File: config.mk
export PLATFORM = asap7
export DESIGN_NAME = usb_rx_phy_flat
export DESIGN_NICKNAME = d
export VERILOG_FILES = /design/src/rtl/usb_rx_phy_if.sv /design/src/rtl/usb_rx_phy.sv /design/src/flat_wrapper.sv
export SDC_FILE = /design/constraint.sdc
export NUM_CORES = 1
export LEC_CHECK = 0
export BUFFER_PORTS_ARGS = -buffer_cell BUFx2_ASAP7_75t_R
export CAP_MARGIN = 20
export CORE_ASPECT_RATIO = 0.9
export CORE_UTILIZATION = 40
export CORNER = WC
export DETAILED_ROUTE_END_ITERATION = 8
export SYNTH_ARGS = -nofsm -noshare
export SYNTH_HDL_FRONTEND = slang
export SYNTH_SLANG_ARGS = --single-unit
File: constraint.sdc
# times in ps, capacitances in fF
create_clock -name clk48 -period 530 [get_ports clk48]
set_input_delay 26.5 -clock clk48 [delete_from_list [all_inputs] [get_ports clk48]]
set_output_delay 26.5 -clock clk48 [all_outputs]
set_load 1 [all_outputs]
File: src/rtl/usb_rx_phy_if.sv
// rtl/usb_rx_phy_if.sv - raw USB pins in, synchronized line state and receive strobes out
interface usb_rx_phy_if;
    logic       usb_d_p;
    logic       usb_d_n;
    logic [1:0] line_state;
    logic       rx_active;
    logic       rx_sop;
    logic [7:0] rx_data;
    logic       rx_valid;
    logic       rx_eop;
    logic       rx_err;
    logic       usb_reset;

    modport master (
        input  usb_d_p, usb_d_n,
        output line_state, rx_active, rx_sop, rx_data, rx_valid, rx_eop, rx_err, usb_reset
    );

    modport slave (
        output usb_d_p, usb_d_n,
        input  line_state, rx_active, rx_sop, rx_data, rx_valid, rx_eop, rx_err, usb_reset
    );
endinterface

File: src/rtl/usb_rx_phy.sv
// rtl/usb_rx_phy.sv - full-speed USB receive front end: 4x oversampled bit recovery,
// NRZI decode, bit unstuffing, SYNC/EOP framing and bus-reset detection
module usb_rx_phy #(
    parameter int RESET_CYCLES = 120,
    parameter int IDLE_BITS    = 8
) (
    input  logic         clk48,
    input  logic         rst,
    usb_rx_phy_if.master usb
);
    localparam logic [1:0] LS_SE0 = 2'b00;
    localparam logic [1:0] LS_K   = 2'b01;
    localparam logic [1:0] LS_J   = 2'b10;
    localparam logic [1:0] LS_SE1 = 2'b11;
    localparam int         IDLE_W = $clog2(IDLE_BITS + 1);
    localparam logic [7:0] RESET_THRESH = 8'(RESET_CYCLES);

    typedef enum logic [2:0] {
        S_WAIT_IDLE,
        S_IDLE,
        S_SYNC,
        S_DATA,
        S_EOP
    } state_t;

    logic [1:0]        sync1_q;
    logic [1:0]        line_state_q;
    logic [1:0]        phase_q;
    logic [1:0]        phase_d;
    logic [7:0]        rst_cnt_q;
    logic [7:0]        rst_cnt_d;
    logic              usb_reset_q;
    state_t            state_q;
    logic [IDLE_W-1:0] idle_cnt_q;
    logic [1:0]        prev_q;
    logic [2:0]        zero_cnt_q;
    logic [2:0]        ones_q;
    logic [2:0]        bit_cnt_q;
    logic [7:0]        shift_q;
    logic [7:0]        shift_d;
    logic [7:0]        rx_data_q;
    logic              rx_active_q;
    logic              rx_sop_q;
    logic              rx_valid_q;
    logic              rx_eop_q;
    logic              rx_err_q;

    logic jk_edge;
    logic sample_en;
    logic is_jk;
    logic bit_val;

    // The edge is seen one stage early (sync1 vs line_state) so phase 0 is the
    // first cycle the new level is visible and phase 2 lands near mid-bit.
    always_comb begin
        jk_edge   = ((sync1_q == LS_J) && (line_state_q == LS_K)) ||
                    ((sync1_q == LS_K) && (line_state_q == LS_J));
        phase_d   = jk_edge ? 2'd0 : phase_q + 2'd1;
        sample_en = (phase_q == 2'd2);
        is_jk     = (line_state_q == LS_J) || (line_state_q == LS_K);
        bit_val   = (line_state_q == prev_q);
        shift_d   = {bit_val, shift_q[7:1]};
        if (line_state_q != LS_SE0) begin
            rst_cnt_d = 8'd0;
        end else if (rst_cnt_q == 8'hFF) begin
            rst_cnt_d = rst_cnt_q;
        end else begin
            rst_cnt_d = rst_cnt_q + 8'd1;
        end
    end

    always_ff @(posedge clk48) begin
        if (rst) begin
            sync1_q      <= LS_SE0;
            line_state_q <= LS_SE0;
            phase_q      <= 2'd0;
            rst_cnt_q    <= 8'd0;
            usb_reset_q  <= 1'b0;
            state_q      <= S_WAIT_IDLE;
            idle_cnt_q   <= '0;
            prev_q       <= LS_J;
            zero_cnt_q   <= 3'd0;
            ones_q       <= 3'd0;
            bit_cnt_q    <= 3'd0;
            shift_q      <= 8'd0;
            rx_data_q    <= 8'd0;
            rx_active_q  <= 1'b0;
            rx_sop_q     <= 1'b0;
            rx_valid_q   <= 1'b0;
            rx_eop_q     <= 1'b0;
            rx_err_q     <= 1'b0;
        end else begin
            sync1_q      <= {usb.usb_d_p, usb.usb_d_n};
            line_state_q <= sync1_q;
            phase_q      <= phase_d;
            rst_cnt_q    <= rst_cnt_d;
            usb_reset_q  <= (rst_cnt_d >= RESET_THRESH);
            rx_sop_q     <= 1'b0;
            rx_valid_q   <= 1'b0;
            rx_eop_q     <= 1'b0;
            rx_err_q     <= 1'b0;

            // A bus reset silently abandons whatever was in flight.
            if (usb_reset_q) begin
                state_q     <= S_WAIT_IDLE;
                rx_active_q <= 1'b0;
                idle_cnt_q  <= '0;
            end else begin
                case (state_q)
                    S_WAIT_IDLE: begin
                        if (sample_en) begin
                            if (line_state_q == LS_J) begin
                                if (idle_cnt_q == IDLE_W'(IDLE_BITS - 1)) begin
                                    state_q    <= S_IDLE;
                                    idle_cnt_q <= '0;
                                    prev_q     <= LS_J;
                                end else begin
                                    idle_cnt_q <= idle_cnt_q + IDLE_W'(1);
                                end
                            end else begin
                                idle_cnt_q <= '0;
                            end
                        end
                    end
                    S_IDLE: begin
                        if (line_state_q == LS_K) begin
                            state_q    <= S_SYNC;
                            zero_cnt_q <= 3'd0;
                        end
                    end
                    S_SYNC: begin
                        if (sample_en) begin
                            if (!is_jk) begin
                                rx_err_q <= 1'b1;
                                state_q  <= S_WAIT_IDLE;
                            end else begin
                                prev_q <= line_state_q;
                                if (!bit_val) begin
                                    if (zero_cnt_q != 3'd7) begin
                                        zero_cnt_q <= zero_cnt_q + 3'd1;
                                    end
                                end else if (zero_cnt_q >= 3'd5) begin
                                    rx_sop_q    <= 1'b1;
                                    rx_active_q <= 1'b1;
                                    ones_q      <= 3'd0;
                                    bit_cnt_q   <= 3'd0;
                                    state_q     <= S_DATA;
                                end else begin
                                    rx_err_q <= 1'b1;
                                    state_q  <= S_WAIT_IDLE;
                                end
                            end
                        end
                    end
                    S_DATA: begin
                        if (sample_en) begin
                            if (line_state_q == LS_SE0) begin
                                rx_active_q <= 1'b0;
                                if (bit_cnt_q == 3'd0) begin
                                    rx_eop_q <= 1'b1;
                                    state_q  <= S_EOP;
                                end else begin
                                    rx_err_q <= 1'b1;
                                    state_q  <= S_WAIT_IDLE;
                                end
                            end else if (line_state_q == LS_SE1) begin
                                rx_active_q <= 1'b0;
                                rx_err_q    <= 1'b1;
                                state_q     <= S_WAIT_IDLE;
                            end else begin
                                prev_q <= line_state_q;
                                if (ones_q == 3'd6) begin
                                    // Stuffed bit: must be a 0, never enters the byte.
                                    if (bit_val) begin
                                        rx_active_q <= 1'b0;
                                        rx_err_q    <= 1'b1;
                                        state_q     <= S_WAIT_IDLE;
                                    end else begin
                                        ones_q <= 3'd0;
                                    end
                                end else begin
                                    ones_q    <= bit_val ? ones_q + 3'd1 : 3'd0;
                                    shift_q   <= shift_d;
                                    bit_cnt_q <= bit_cnt_q + 3'd1;
                                    if (bit_cnt_q == 3'd7) begin
                                        rx_data_q  <= shift_d;
                                        rx_valid_q <= 1'b1;
                                    end
                                end
                            end
                        end
                    end
                    S_EOP: begin
                        if (sample_en) begin
                            if (line_state_q == LS_J) begin
                                state_q <= S_IDLE;
                                prev_q  <= LS_J;
                            end else if (line_state_q != LS_SE0) begin
                                rx_err_q <= 1'b1;
                                state_q  <= S_WAIT_IDLE;
                            end
                        end
                    end
                    default: begin
                        state_q <= S_WAIT_IDLE;
                    end
                endcase
            end
        end
    end

    assign usb.line_state = line_state_q;
    assign usb.rx_active  = rx_active_q;
    assign usb.rx_sop     = rx_sop_q;
    assign usb.rx_data    = rx_data_q;
    assign usb.rx_valid   = rx_valid_q;
    assign usb.rx_eop     = rx_eop_q;
    assign usb.rx_err     = rx_err_q;
    assign usb.usb_reset  = usb_reset_q;
endmodule

File: src/flat_wrapper.sv
// flat-port wrapper written by rule: the top's interface ports become plain ports
module usb_rx_phy_flat 
#(
    parameter int RESET_CYCLES = 120,
    parameter int IDLE_BITS    = 8
)
  (clk48, rst, usb_usb_d_p, usb_usb_d_n, usb_line_state, usb_rx_active, usb_rx_sop, usb_rx_data, usb_rx_valid, usb_rx_eop, usb_rx_err, usb_usb_reset);
  usb_rx_phy_if usb_i ();
  input  logic clk48;
  input  logic rst;
  input wire logic [$bits(usb_i.usb_d_p)-1:0] usb_usb_d_p;
  input wire logic [$bits(usb_i.usb_d_n)-1:0] usb_usb_d_n;
  output wire logic [$bits(usb_i.line_state)-1:0] usb_line_state;
  output wire logic [$bits(usb_i.rx_active)-1:0] usb_rx_active;
  output wire logic [$bits(usb_i.rx_sop)-1:0] usb_rx_sop;
  output wire logic [$bits(usb_i.rx_data)-1:0] usb_rx_data;
  output wire logic [$bits(usb_i.rx_valid)-1:0] usb_rx_valid;
  output wire logic [$bits(usb_i.rx_eop)-1:0] usb_rx_eop;
  output wire logic [$bits(usb_i.rx_err)-1:0] usb_rx_err;
  output wire logic [$bits(usb_i.usb_reset)-1:0] usb_usb_reset;
  assign usb_i.usb_d_p = usb_usb_d_p;
  assign usb_i.usb_d_n = usb_usb_d_n;
  assign usb_line_state = usb_i.line_state;
  assign usb_rx_active = usb_i.rx_active;
  assign usb_rx_sop = usb_i.rx_sop;
  assign usb_rx_data = usb_i.rx_data;
  assign usb_rx_valid = usb_i.rx_valid;
  assign usb_rx_eop = usb_i.rx_eop;
  assign usb_rx_err = usb_i.rx_err;
  assign usb_usb_reset = usb_i.usb_reset;
  usb_rx_phy #(.RESET_CYCLES(RESET_CYCLES), .IDLE_BITS(IDLE_BITS)) u_core (.clk48(clk48), .rst(rst), .usb(usb_i));
endmodule
File: asap7_excerpts/config.mk
# Some lines of asap7/config.mk
# The design's config.mk overrides what is set with ?=.
export DONT_USE_CELLS          = *x1p*_ASAP7* *xp*_ASAP7*
export DONT_USE_CELLS          += SDF* ICG*
export PLACE_DENSITY ?= 0.60
export MIN_ROUTING_LAYER       ?= M2
export MIN_CLK_ROUTING_LAYER   ?= M4
export MAX_ROUTING_LAYER       ?= M7
File: asap7_excerpts/tech.lef
# Some lines of asap7/lef/asap7_tech_1x_201209.lef
LAYER M1
  TYPE ROUTING ;
  DIRECTION VERTICAL ;
  PITCH 0.036 ;
  WIDTH 0.018 ;
END M1
LAYER M2
  TYPE ROUTING ;
  DIRECTION HORIZONTAL ;
  WIDTH 0.018 ;
  PITCH 0.045 0.036 ;
END M2
LAYER M3
  TYPE ROUTING ;
  DIRECTION VERTICAL ;
  PITCH 0.036 ;
  WIDTH 0.018 ;
END M3
LAYER M4
  TYPE ROUTING ;
  DIRECTION HORIZONTAL ;
  PITCH 0.048 ;
  WIDTH 0.024 ;
END M4
LAYER M5
  TYPE ROUTING ;
  DIRECTION VERTICAL ;
  PITCH 0.048 ;
  WIDTH 0.024 ;
END M5
LAYER M6
  TYPE ROUTING ;
  DIRECTION HORIZONTAL ;
  PITCH 0.064 ;
  WIDTH 0.032 ;
END M6
LAYER M7
  TYPE ROUTING ;
  DIRECTION VERTICAL ;
  PITCH 0.064 ;
  WIDTH 0.032 ;
  TYPE ROUTING ;
  DIRECTION VERTICAL ;
END M7
# Some lines of asap7/lef/asap7sc7p5t_28_R_1x_220121a.lef
SITE asap7sc7p5t
  CLASS CORE ;
  SIZE 0.054 BY 0.270 ;
END asap7sc7p5t
File: asap7_excerpts/setRC.tcl
# Some lines of asap7/setRC.tcl
# kohm/um and fF/um, for estimates until the routed wires are extracted.
set_layer_rc -layer M2 -resistance 4.62311E-02 -capacitance 1.84542E-01
set_layer_rc -layer M3 -resistance 3.63251E-02 -capacitance 1.53955E-01
set_layer_rc -layer M4 -resistance 2.03083E-02 -capacitance 1.89434E-01
set_layer_rc -layer M5 -resistance 1.93005E-02 -capacitance 1.71593E-01
set_layer_rc -layer M6 -resistance 1.18619E-02 -capacitance 1.76146E-01
set_layer_rc -layer M7 -resistance 1.25311E-02 -capacitance 1.47030E-01
set_wire_rc -signal -resistance 3.23151E-02 -capacitance 1.73323E-01
set_wire_rc -clock -resistance 5.13971E-02 -capacitance 1.44549E-01
File: asap7_excerpts/cells.lib
/* Parts of the Liberty data used for synthesis and timing (excerpt, values as in the source). It
   holds, for a selection of cell families, the type with the most instances after synthesis. Some
   cells of the worst setup path after synthesis are included. Some of that path's arcs have their
   delay table, with only the index points near the path's slews and loads. Of an arc's conditions,
   only those that set its delay on the path are kept. Further tables are examples, with their first
   few index points only. Units and nominal conditions, the same in each file, are given once. Other
   cells, attributes and tables are omitted. */
/* asap7/lib/NLDM/asap7sc7p5t_AO_RVT_SS_nldm_211120.lib.gz */
library (asap7sc7p5t_AO_RVT_SS_nldm_211120) {
  delay_model : table_lookup;
  capacitive_load_unit (1,ff);
  leakage_power_unit : "1pW";
  time_unit : "1ps";
  voltage_unit : "1V";
  input_threshold_pct_fall : 50;
  input_threshold_pct_rise : 50;
  nom_temperature : 100;
  nom_voltage : 0.63;
  output_threshold_pct_fall : 50;
  output_threshold_pct_rise : 50;
  slew_lower_threshold_pct_fall : 10;
  slew_lower_threshold_pct_rise : 10;
  slew_upper_threshold_pct_fall : 90;
  slew_upper_threshold_pct_rise : 90;
  operating_conditions (PVT_0P63V_100C) {
    process : 1;
    temperature : 100;
    voltage : 0.63;
  }
  lu_table_template (delay_template_7x7_x1) {
    variable_1 : input_net_transition;
    variable_2 : total_output_net_capacitance;
  }
  cell (AO222x2_ASAP7_75t_R) {
    area : 0.17496;
    pin (Y) {
      direction : output;
      function : "(A1 * A2) + (B1 * B2) + (C1 * C2)";
      timing () {
        related_pin : "C1";
        timing_sense : positive_unate;
        timing_type : combinational;
        when : "(A1 * !A2 * B1 * !B2 * C2)";
        cell_fall (delay_template_7x7_x1) {
          index_1 ("20, 40");
          index_2 ("1.44, 2.88, 5.76");
          values ( \
            "64.2615, 71.1275, 81.8288", \
            "69.2315, 76.0949, 86.7875" \
          );
        }
      }
    }
    pin (A1) {
      direction : input;
      capacitance : 0.505873;
    }
    pin (A2) {
      direction : input;
      capacitance : 0.476042;
    }
    pin (B1) {
      direction : input;
      capacitance : 0.502801;
    }
    pin (B2) {
      direction : input;
      capacitance : 0.460242;
    }
    pin (C1) {
      direction : input;
      capacitance : 0.547447;
    }
    pin (C2) {
      direction : input;
      capacitance : 0.504078;
    }
  }
}
/* asap7/lib/NLDM/asap7sc7p5t_INVBUF_RVT_SS_nldm_220122.lib.gz */
library (asap7sc7p5t_INVBUF_RVT_SS_nldm_211120) {
  lu_table_template (delay_template_7x7_x1) {
    variable_1 : input_net_transition;
    variable_2 : total_output_net_capacitance;
  }
  cell (BUFx2_ASAP7_75t_R) {
    area : 0.0729;
    leakage_power () {
      value : 1885.9;
    }
    pin (Y) {
      direction : output;
      function : "A";
    }
    pin (A) {
      direction : input;
      capacitance : 0.5065;
    }
  }
  cell (BUFx6f_ASAP7_75t_R) {
    area : 0.1458;
    pin (Y) {
      direction : output;
      function : "A";
      timing () {
        related_pin : "A";
        timing_sense : positive_unate;
        timing_type : combinational;
        cell_fall (delay_template_7x7_x1) {
          index_1 ("20, 40, 80");
          index_2 ("2.88, 5.76, 11.52, 23.04");
          values ( \
            "28.8082, 32.1925, 37.8381, 47.8333", \
            "35.6888, 39.0962, 44.7122, 54.6717", \
            "45.8207, 49.4843, 55.4354, 65.6246" \
          );
        }
      }
    }
    pin (A) {
      direction : input;
      capacitance : 1.11924;
    }
  }
  cell (INVx1_ASAP7_75t_R) {
    area : 0.04374;
    leakage_power () {
      value : 707.158;
    }
    pin (Y) {
      direction : output;
      function : "!A";
    }
    pin (A) {
      direction : input;
      capacitance : 0.578766;
    }
  }
}
/* asap7/lib/NLDM/asap7sc7p5t_OA_RVT_SS_nldm_211120.lib.gz */
library (asap7sc7p5t_OA_RVT_SS_nldm_211120) {
  lu_table_template (delay_template_7x7_x1) {
    variable_1 : input_net_transition;
    variable_2 : total_output_net_capacitance;
  }
  cell (OAI21x1_ASAP7_75t_R) {
    area : 0.11664;
    pin (Y) {
      direction : output;
      function : "(!A1 * !A2) + (!B)";
      timing () {
        related_pin : "B";
        timing_sense : negative_unate;
        timing_type : combinational;
        when : "(!A1 * A2)";
        cell_rise (delay_template_7x7_x1) {
          index_1 ("20, 40");
          index_2 ("0.72, 1.44");
          values ( \
            "13.127, 16.0985", \
            "17.3281, 21.4782" \
          );
        }
      }
    }
    pin (A1) {
      direction : input;
      capacitance : 1.02824;
    }
    pin (A2) {
      direction : input;
      capacitance : 0.874367;
    }
    pin (B) {
      direction : input;
      capacitance : 1.16756;
    }
  }
}
/* asap7/lib/NLDM/asap7sc7p5t_SEQ_RVT_SS_nldm_220123.lib */
library (asap7sc7p5t_SEQ_RVT_SS_nldm_220123) {
  lu_table_template (delay_template_7x7) {
    variable_1 : input_net_transition;
    variable_2 : total_output_net_capacitance;
  }
  power_lut_template (passive_power_template_7x1) {
    variable_1 : input_transition_time;
  }
  cell (DFFHQNx1_ASAP7_75t_R) {
    area : 0.2916;
    leakage_power () {
      value : 3148.24;
    }
    pin (QN) {
      direction : output;
      function : "IQN";
      timing () {
        related_pin : "CLK";
        timing_sense : non_unate;
        timing_type : rising_edge;
        cell_fall (delay_template_7x7) {
          index_1 ("5, 10");
          index_2 ("0.72, 1.44");
          values ( \
            "68.9433, 77.2515", \
            "70.7562, 79.0601" \
          );
        }
      }
    }
    pin (CLK) {
      direction : input;
      capacitance : 0.446638;
      internal_power () {
        when : "(!D * !QN)";
        fall_power (passive_power_template_7x1) {
          index_1 ("5, 10, 20");
          values ( \
            "0.451302, 0.449199, 0.445102" \
          );
        }
      }
    }
    pin (D) {
      direction : input;
      capacitance : 0.524726;
    }
    ff (IQN,IQNN) {
      clocked_on : "CLK";
      next_state : "!D";
    }
  }
}
/* asap7/lib/NLDM/asap7sc7p5t_SIMPLE_RVT_SS_nldm_211120.lib.gz */
library (asap7sc7p5t_SIMPLE_RVT_SS_nldm_211120) {
  lu_table_template (delay_template_7x7_x1) {
    variable_1 : input_net_transition;
    variable_2 : total_output_net_capacitance;
  }
  power_lut_template (power_template_7x7_x1) {
    variable_1 : input_transition_time;
    variable_2 : total_output_net_capacitance;
  }
  cell (AND2x2_ASAP7_75t_R) {
    area : 0.08748;
    pin (Y) {
      direction : output;
      function : "(A * B)";
      timing () {
        related_pin : "B";
        timing_sense : positive_unate;
        timing_type : combinational;
        cell_fall (delay_template_7x7_x1) {
          index_1 ("10, 20, 40");
          index_2 ("1.44, 2.88, 5.76, 11.52");
          values ( \
            "30.1334, 34.8366, 42.7967, 57.3146", \
            "33.7086, 38.4094, 46.3877, 60.9097", \
            "40.9098, 45.5245, 53.4123, 67.8477" \
          );
        }
      }
    }
    pin (A) {
      direction : input;
      capacitance : 0.447496;
    }
    pin (B) {
      direction : input;
      capacitance : 0.490388;
    }
  }
  cell (NAND2x1_ASAP7_75t_R) {
    area : 0.08748;
    leakage_power () {
      value : 1019.9;
    }
    pin (Y) {
      direction : output;
      function : "(!A) + (!B)";
      internal_power () {
        related_pin : "B";
        rise_power (power_template_7x7_x1) {
          index_1 ("5, 10, 20");
          index_2 ("0.72, 1.44");
          values ( \
            "0.154834, 0.159677", \
            "0.148475, 0.154539", \
            "0.143537, 0.146808" \
          );
        }
      }
    }
    pin (A) {
      direction : input;
      capacitance : 0.924899;
    }
    pin (B) {
      direction : input;
      capacitance : 0.924444;
    }
  }
  cell (OR3x1_ASAP7_75t_R) {
    area : 0.08748;
    leakage_power () {
      value : 1201.74;
    }
    pin (Y) {
      direction : output;
      function : "(A) + (B) + (C)";
    }
    pin (A) {
      direction : input;
      capacitance : 0.549179;
    }
    pin (B) {
      direction : input;
      capacitance : 0.510903;
    }
    pin (C) {
      direction : input;
      capacitance : 0.511424;
    }
  }
  cell (OR4x1_ASAP7_75t_R) {
    area : 0.10206;
    pin (Y) {
      direction : output;
      function : "(A) + (B) + (C) + (D)";
      timing () {
        related_pin : "B";
        timing_sense : positive_unate;
        timing_type : combinational;
        cell_fall (delay_template_7x7_x1) {
          index_1 ("10, 20, 40");
          index_2 ("0.72, 1.44, 2.88");
          values ( \
            "54.46, 60.7786, 70.8689", \
            "56.2461, 62.5703, 72.6589", \
            "60.2463, 66.5584, 76.6712" \
          );
        }
      }
      timing () {
        related_pin : "C";
        timing_sense : positive_unate;
        timing_type : combinational;
        cell_fall (delay_template_7x7_x1) {
          index_1 ("20, 40, 80");
          index_2 ("0.72, 1.44");
          values ( \
            "58.7006, 65.0076", \
            "62.1578, 68.4598", \
            "68.5641, 74.97" \
          );
        }
      }
    }
    pin (A) {
      direction : input;
      capacitance : 0.553988;
    }
    pin (B) {
      direction : input;
      capacitance : 0.50988;
    }
    pin (C) {
      direction : input;
      capacitance : 0.505853;
    }
    pin (D) {
      direction : input;
      capacitance : 0.524946;
    }
  }
}
-- Word level (Yosys, flattened, before mapping)
Cells that the tools add are included.
- bits in registers: 54
- equality and inequality tests: 37
- add/sub/neg operators: 6
- bitwise logic cells: 9
- order comparisons: 2
- muxes and demuxes: 82
- reduce and logical (&&, ||, !) cells: 25
- operators with widths (operator ; count):
    $mux W3 ; 35
    $mux W1 ; 25
    $ne A2 B1 Y1 const B ; 12
    $mux W2 ; 11
    $reduce_and A10 Y1 ; 2
    $pmux W3 S2 ; 3
    $mux W8 ; 2
    $pmux W3 S5 ; 1
    $reduce_and A7 Y1 ; 2
    $reduce_and A12 Y1 ; 1
    $reduce_and A11 Y1 ; 1
    $add A3 B1 Y3 const B ; 3
    $eq A3 B3 Y1 const B ; 3
    $ne A3 B3 Y1 const B ; 3
    $not A1 Y1 ; 9
    $add A8 B1 Y8 const B ; 1
    $eq A2 B2 Y1 const B ; 4
    $eq A8 B8 Y1 const B ; 1
    $ge A8 B7 Y1 const B ; 1
    $mux W4 ; 2
    $ne A2 B2 Y1 const B ; 4
    $ne A4 B1 Y1 const B ; 2
    $pmux W2 S4 ; 1
    $reduce_and A8 Y1 ; 1
    other kinds (23) ; 31

-- Longest topological paths before layout
- word-level depth: 7
- mapped depth: 8
- mapped depth without buffers: 6

-- Least setup slack after synthesis
No wires, ideal clock.
- kind: reg2reg
- from: reg u_core.line_state_q[0] (netlist: u_core.usb.line_state[0])
- to: reg u_core.state_q[2]
- data required time: 500.0 ps
- setup slack: 77.2 ps
- library setup time: 30.0 ps
- arrival time: 422.8 ps
- stages on the path, launching flop included: 8
- cell sequence: DFFHQNx1 > BUFx6f > AND2x2 > OR3x1 > AO222x2 > OR4x1 > OR4x1 > OAI21x1
- longest elaborated chain between the ends: 5
- RTL lines (element ; line ; RTL):
    from (decl) ; usb_rx_phy.sv:27 ; logic [1:0] line_state_q;
    from (signal assigned) ; usb_rx_phy.sv:94 ; line_state_q <= sync1_q;
    $eq A2 B2 Y1, or another cell as far along ; usb_rx_phy.sv:166 ; end else if (line_state_q == LS_SE1) begin
    $mux W3 / $logic_or A1 B1 Y1 (equally long branches) ; usb_rx_phy.sv:166, usb_rx_phy.sv:60 ;
    $mux W3, on equally long branches ; usb_rx_phy.sv:157, usb_rx_phy.sv:133 ;
    $mux W3, on equally long branches ; usb_rx_phy.sv:156, usb_rx_phy.sv:132 ;
    $pmux W3 S5 ; usb_rx_phy.sv:109 ; case (state_q)
    to (signal assigned) ; usb_rx_phy.sv:114 ; state_q <= S_IDLE;
    to (signal assigned) ; usb_rx_phy.sv:161 ; state_q <= S_EOP;
    to (signal assigned) ; usb_rx_phy.sv:169 ; state_q <= S_WAIT_IDLE;
    to (decl) ; usb_rx_phy.sv:33 ; state_t state_q;
Several ways; a longest one is shown, not always the timed one. The select of a mux whose other input is x is not followed.
A chain may end at the register's enable or synchronous reset.

-- Final worst setup path
- from: reg u_core.line_state_q[0] (netlist: u_core.usb.line_state[0])
- to: reg u_core.ones_q[0]
- longest elaborated chain between the ends: 7
- RTL lines (element ; line ; RTL):
    $eq A2 B2 Y1 ; usb_rx_phy.sv:61 ; bit_val = (line_state_q == prev_q);
    $mux W3 ; usb_rx_phy.sv:182 ; ones_q <= bit_val ? ones_q + 3'd1 : 3'd0;
    $mux W3 ; usb_rx_phy.sv:172 ; if (ones_q == 3'd6) begin
    $mux W3 ; usb_rx_phy.sv:166 ;
    $mux W3 ; usb_rx_phy.sv:157 ; if (line_state_q == LS_SE0) begin
    $mux W3 ; usb_rx_phy.sv:156 ; if (sample_en) begin
    $pmux W3 S2 ; usb_rx_phy.sv:109 ;
    to (signal assigned) ; usb_rx_phy.sv:182 ;
    to (decl) ; usb_rx_phy.sv:37 ; logic [2:0] ones_q;
Several ways; a longest one is shown, not always the timed one. The select of a mux whose other input is x is not followed.

-- Cells and area after synthesis, for the excerpt's cell types
- cells by type (library cell ; count ; area of all instances (sq um)):
    DFFHQNx1 ; 53 ; 15.455
    INVx1 ; 43 ; 1.881
    NAND2x1 ; 26 ; 2.274
    OR3x1 ; 24 ; 2.100
    BUFx2 ; 20 ; 1.458
    AND2x2 ; 15 ; 1.312
    BUFx6f ; 8 ; 1.166
    OR4x1 ; 8 ; 0.816
    OAI21x1 ; 7 ; 0.816
    AO222x2 ; 1 ; 0.175
    other types (25) ; 120 ; 13.151
    all cells ; 325 ; 40.605

-- Worst setup path after synthesis, arc by arc
No wires, ideal clock.
- kind: reg2reg
- launch clock arrival: 0.0 ps
- arc by arc (library cell ; pins ; edge in and out ; slew at the input (ps) ; fanout ; output load (fF) ; cell delay (ps)):
    DFFHQNx1 ; CLK -> QN ; rise -> fall ; 0.0 ; 1 ; 1.12 ; 71.7
    BUFx6f ; A -> Y ; fall -> fall ; 35.8 ; 8 ; 7.07 ; 38.9
    AND2x2 ; B -> Y ; fall -> fall ; 19.6 ; 6 ; 3.83 ; 40.9
    OR3x1 ; C -> Y ; fall -> fall ; 26.9 ; 2 ; 1.47 ; 53.3
    AO222x2 ; C1 -> Y ; fall -> fall ; 27.1 ; 2 ; 1.06 ; 64.2
    OR4x1 ; B -> Y ; fall -> fall ; 23.3 ; 4 ; 2.87 ; 73.2
    OR4x1 ; C -> Y ; fall -> fall ; 44.0 ; 1 ; 1.17 ; 66.7
    OAI21x1 ; B -> Y ; fall -> rise ; 27.5 ; 1 ; 0.52 ; 13.8
- arrival time: 422.8 ps
- data required time: 500.0 ps
- setup slack: 77.2 ps

==> results.txt <==
Die area: 145.9 um^2
Synthesized area: 40.61 um^2
Crit Path Class: register to register
Ratio of cells with drive above 1 in the final layout: 32.16%
Area grow syn2layout: 6.967%
Top cell type's share of synthesized area: 38.06%
Die Y: 11.56 um
Drc violations: 0
Port Buffers: 19
Vias in the first global route: 2373
Sum Neg Setup Slack: 0 ps
Max VDD drop: 1.413 mV
Hold Vio Cnt, Final: 0
DR pass1 iterations: 4
Root Buffer: BUFx2
Unique masters post-synth: 35
Non-filler cells, final: 412
# H-tree levels: 2
Top FF cell, synth: DFFHQNx1
Bufs on Longest Clock Path: 2
Final min period: 486.4 ps
Worst path required time: 599 ps
Synth Area per Inst: 0.1249 um^2
DIE WIDTH: 12.62 um
Slew HR: 55.93%
Final HPWL DP: 495.2 um
Core Region: 100.0 um^2
Setup bufs post-CTS: 0
TritonCTS clock tree: done
Max FO, Critical Path: 23
Final worst slack: 43.64 ps
Total of max-cap violations: 0
Synth area leader: DFFHQNx1
Max frequency: 2.056 GHz
Endpoints failing setup: 0
Setup slack after placement: 53.66 ps
Final Power: 151.8 uW
Inserted Diodes: 0
Nets@finish: 345
Final period utilization: 91.77%
Row count: 35
Num ports: 20
Worst r2r dst: u_core.ones_q[0]
First-pass GRT wire length: 1109 um
Leak pwr: 0.5669 uW
Worst-path clk slew: 71 ps
Worst Hold Class: primary input to register
Ranking of synthesized cells by area: DFFHQNx1 38%, NAND2x1 5.6%, OA211x2 5.2%
Top cells by instance count after synthesis: 53 x DFFHQNx1, 43 x INVx1, 26 x NAND2x1, 24 x OR3x1, 20 x BUFx2
Clock tree sinks: 53
Arrival time worst endpoint: 555 ps
Post-Place Cells: 396
Worst Reg-to-Reg Cells: 6
Most numerous cell in the Yosys netlist: DFFHQNx1
Via count: 2728
Max-slew violation count: 0
Worst Max-Slew Pin Slew: 141.0 ps
Largest net degree at the start of global routing: 25
Syn nets: 329
Worst skew pair latency: 89 ps
WL/cell: 1.638 um
Post-DRT Antenna Nets: 0
Outcome: finished, final reports clean
Worst Setup End Kind: register
Final core occ: 43.43%
Final wirelength: 675 um
Setup repair after global routing missed its margin: false
Vias/cell: 6.621
Cts bufs inserted: 5
Max Clock Skew: 11.99 ps
Global Route Usage Sum: 5.700%
Gr ovfl total: 0
DRT iter0 DRCs: 62
Starting density of the core: 40.60%
Cells after Synth: 325
Critical Path Source Type: register
GPL Wtd Cong: 0.5537
Worst R2R Start: u_core.usb.line_state[0]
Min-delay src: usb_usb_d_p
PwrDens: 3495 nW/um^2
Hold worst-path end: u_core.sync1_q[1]
Flop-to-flop setup slack: 44 ps
Yosys warns: 1
Synth async-reset ratio: 0%
Hold depth: 4
Seq/Total Area, Yosys: 38.06%
Post-synthesis register bit count: 53
report_power, final:
part           switching, uW  internal [uW]  total [uW]
logic                   6.19           5.17        11.8
clock network           29.3           15.3        44.6
registers               1.30           93.9        95.4
total                   36.8            114         152
flip-flops by register name, summed over array words and instances, names as in the netlist:
signal,cells
u_core.bit_cnt_q,3
u_core.idle_cnt_q,4
u_core.ones_q,3
u_core.phase_q,2
u_core.prev_q,2
u_core.rst_cnt_q,8
u_core.shift_q,7
u_core.state_q,3
u_core.sync1_q,2
u_core.usb.line_state,2
u_core.usb.rx_active,1
u_core.usb.rx_data,8
u_core.usb.rx_eop,1
u_core.usb.rx_err,1
u_core.usb.rx_sop,1
u_core.usb.rx_valid,1
u_core.usb.usb_reset,1
u_core.zero_cnt_q,3
routing by layer:
metal | routed length [um] | global-route usage, % | up-vias
M7 | 0 | 0 | -
M6 | 0 | 0 | 0
M5 | 10 | 1.154 | 0
M4 | 44 | 1.531 | 16
M3 | 298 | 9.842 | 94
M2 | 321 | 15.38 | 1493
M1 | - | - | 1125
worst max-delay path by stage:
stage                                         from  slack (ps)                end  depth (start not counted)
after floorplan           u_core.usb.line_state[0]          77  u_core.state_q[2]                          7
after global placement    u_core.usb.line_state[0]          61   u_core.ones_q[0]                          6
after detailed placement  u_core.usb.line_state[0]          54   u_core.ones_q[0]                          6
after CTS                 u_core.usb.line_state[0]          43   u_core.ones_q[0]                          6
after global routing      u_core.usb.line_state[0]          29   u_core.ones_q[0]                          6
final                     u_core.usb.line_state[0]          44   u_core.ones_q[0]                          6
critical path, cell delays in order (launching register included):
cell and delay [ps]:
DFFHQNx1 120, XNOR2x1 55, OR4x1 65, OR3x2 106
OR2x2 63, NAND2x1 18, AND3x1 38
cell families (layout without fill, tap and decap cells):
family / count (synthesis) / in the layout / share of synthesized area, %
XOR/XNOR: 8 / 8 / 3.196
AND/OR/NAND/NOR: 122 / 122 / 27.79
AO/OA/AOI/OAI: 68 / 68 / 19.35
flip-flops: 53 / 53 / 38.06
buffers and inverters: 74 / 91 / 11.60
cell usage in the layout (no fill, tap or decap), types with 8 or more instances in the layout:
cell / count
NOR2x1: 10
INVx1: 43
OR4x1: 8
DFFHQNx1: 53
AND4x1: 13
NAND2x1: 26
AOI21x1: 11
BUFx2: 42
AND3x1: 13
OA21x2: 11
AND2x2: 15
OR3x1: 24
AO21x1: 11
OA211x2: 18
per-stage QoR:
stage                     instance area (um^2)  hold slack (ps)
final                                    43.43            7.645
after global routing                     43.43            1.224
after CTS                                43.36            4.360
after detailed placement                 42.14            61.98
after global placement                   42.14            61.82
after floorplan                          40.61            36.13
repair_timing:
item,in CTS,in global routing
hold endpoints to repair,12,1
setup endpoints to repair,0,0
hold buffers,7,1
resized for setup,0,0
cell type report:
| class | count | area, um^2 |
|---|---|---|
| clock buffers | 6 | 0.5686 |
| well taps | 70 | 2.041 |
| fillers | 501 | 56.59 |
| repair buffers | 38 | 2.785 |
| multi-input cells | 198 | 20.44 |
| inverters | 45 | 1.997 |
| flip-flops and latches | 53 | 15.45 |
| clock inverters | 2 | 0.1458 |
No activity file was read; power rests on OpenSTA's default activity.
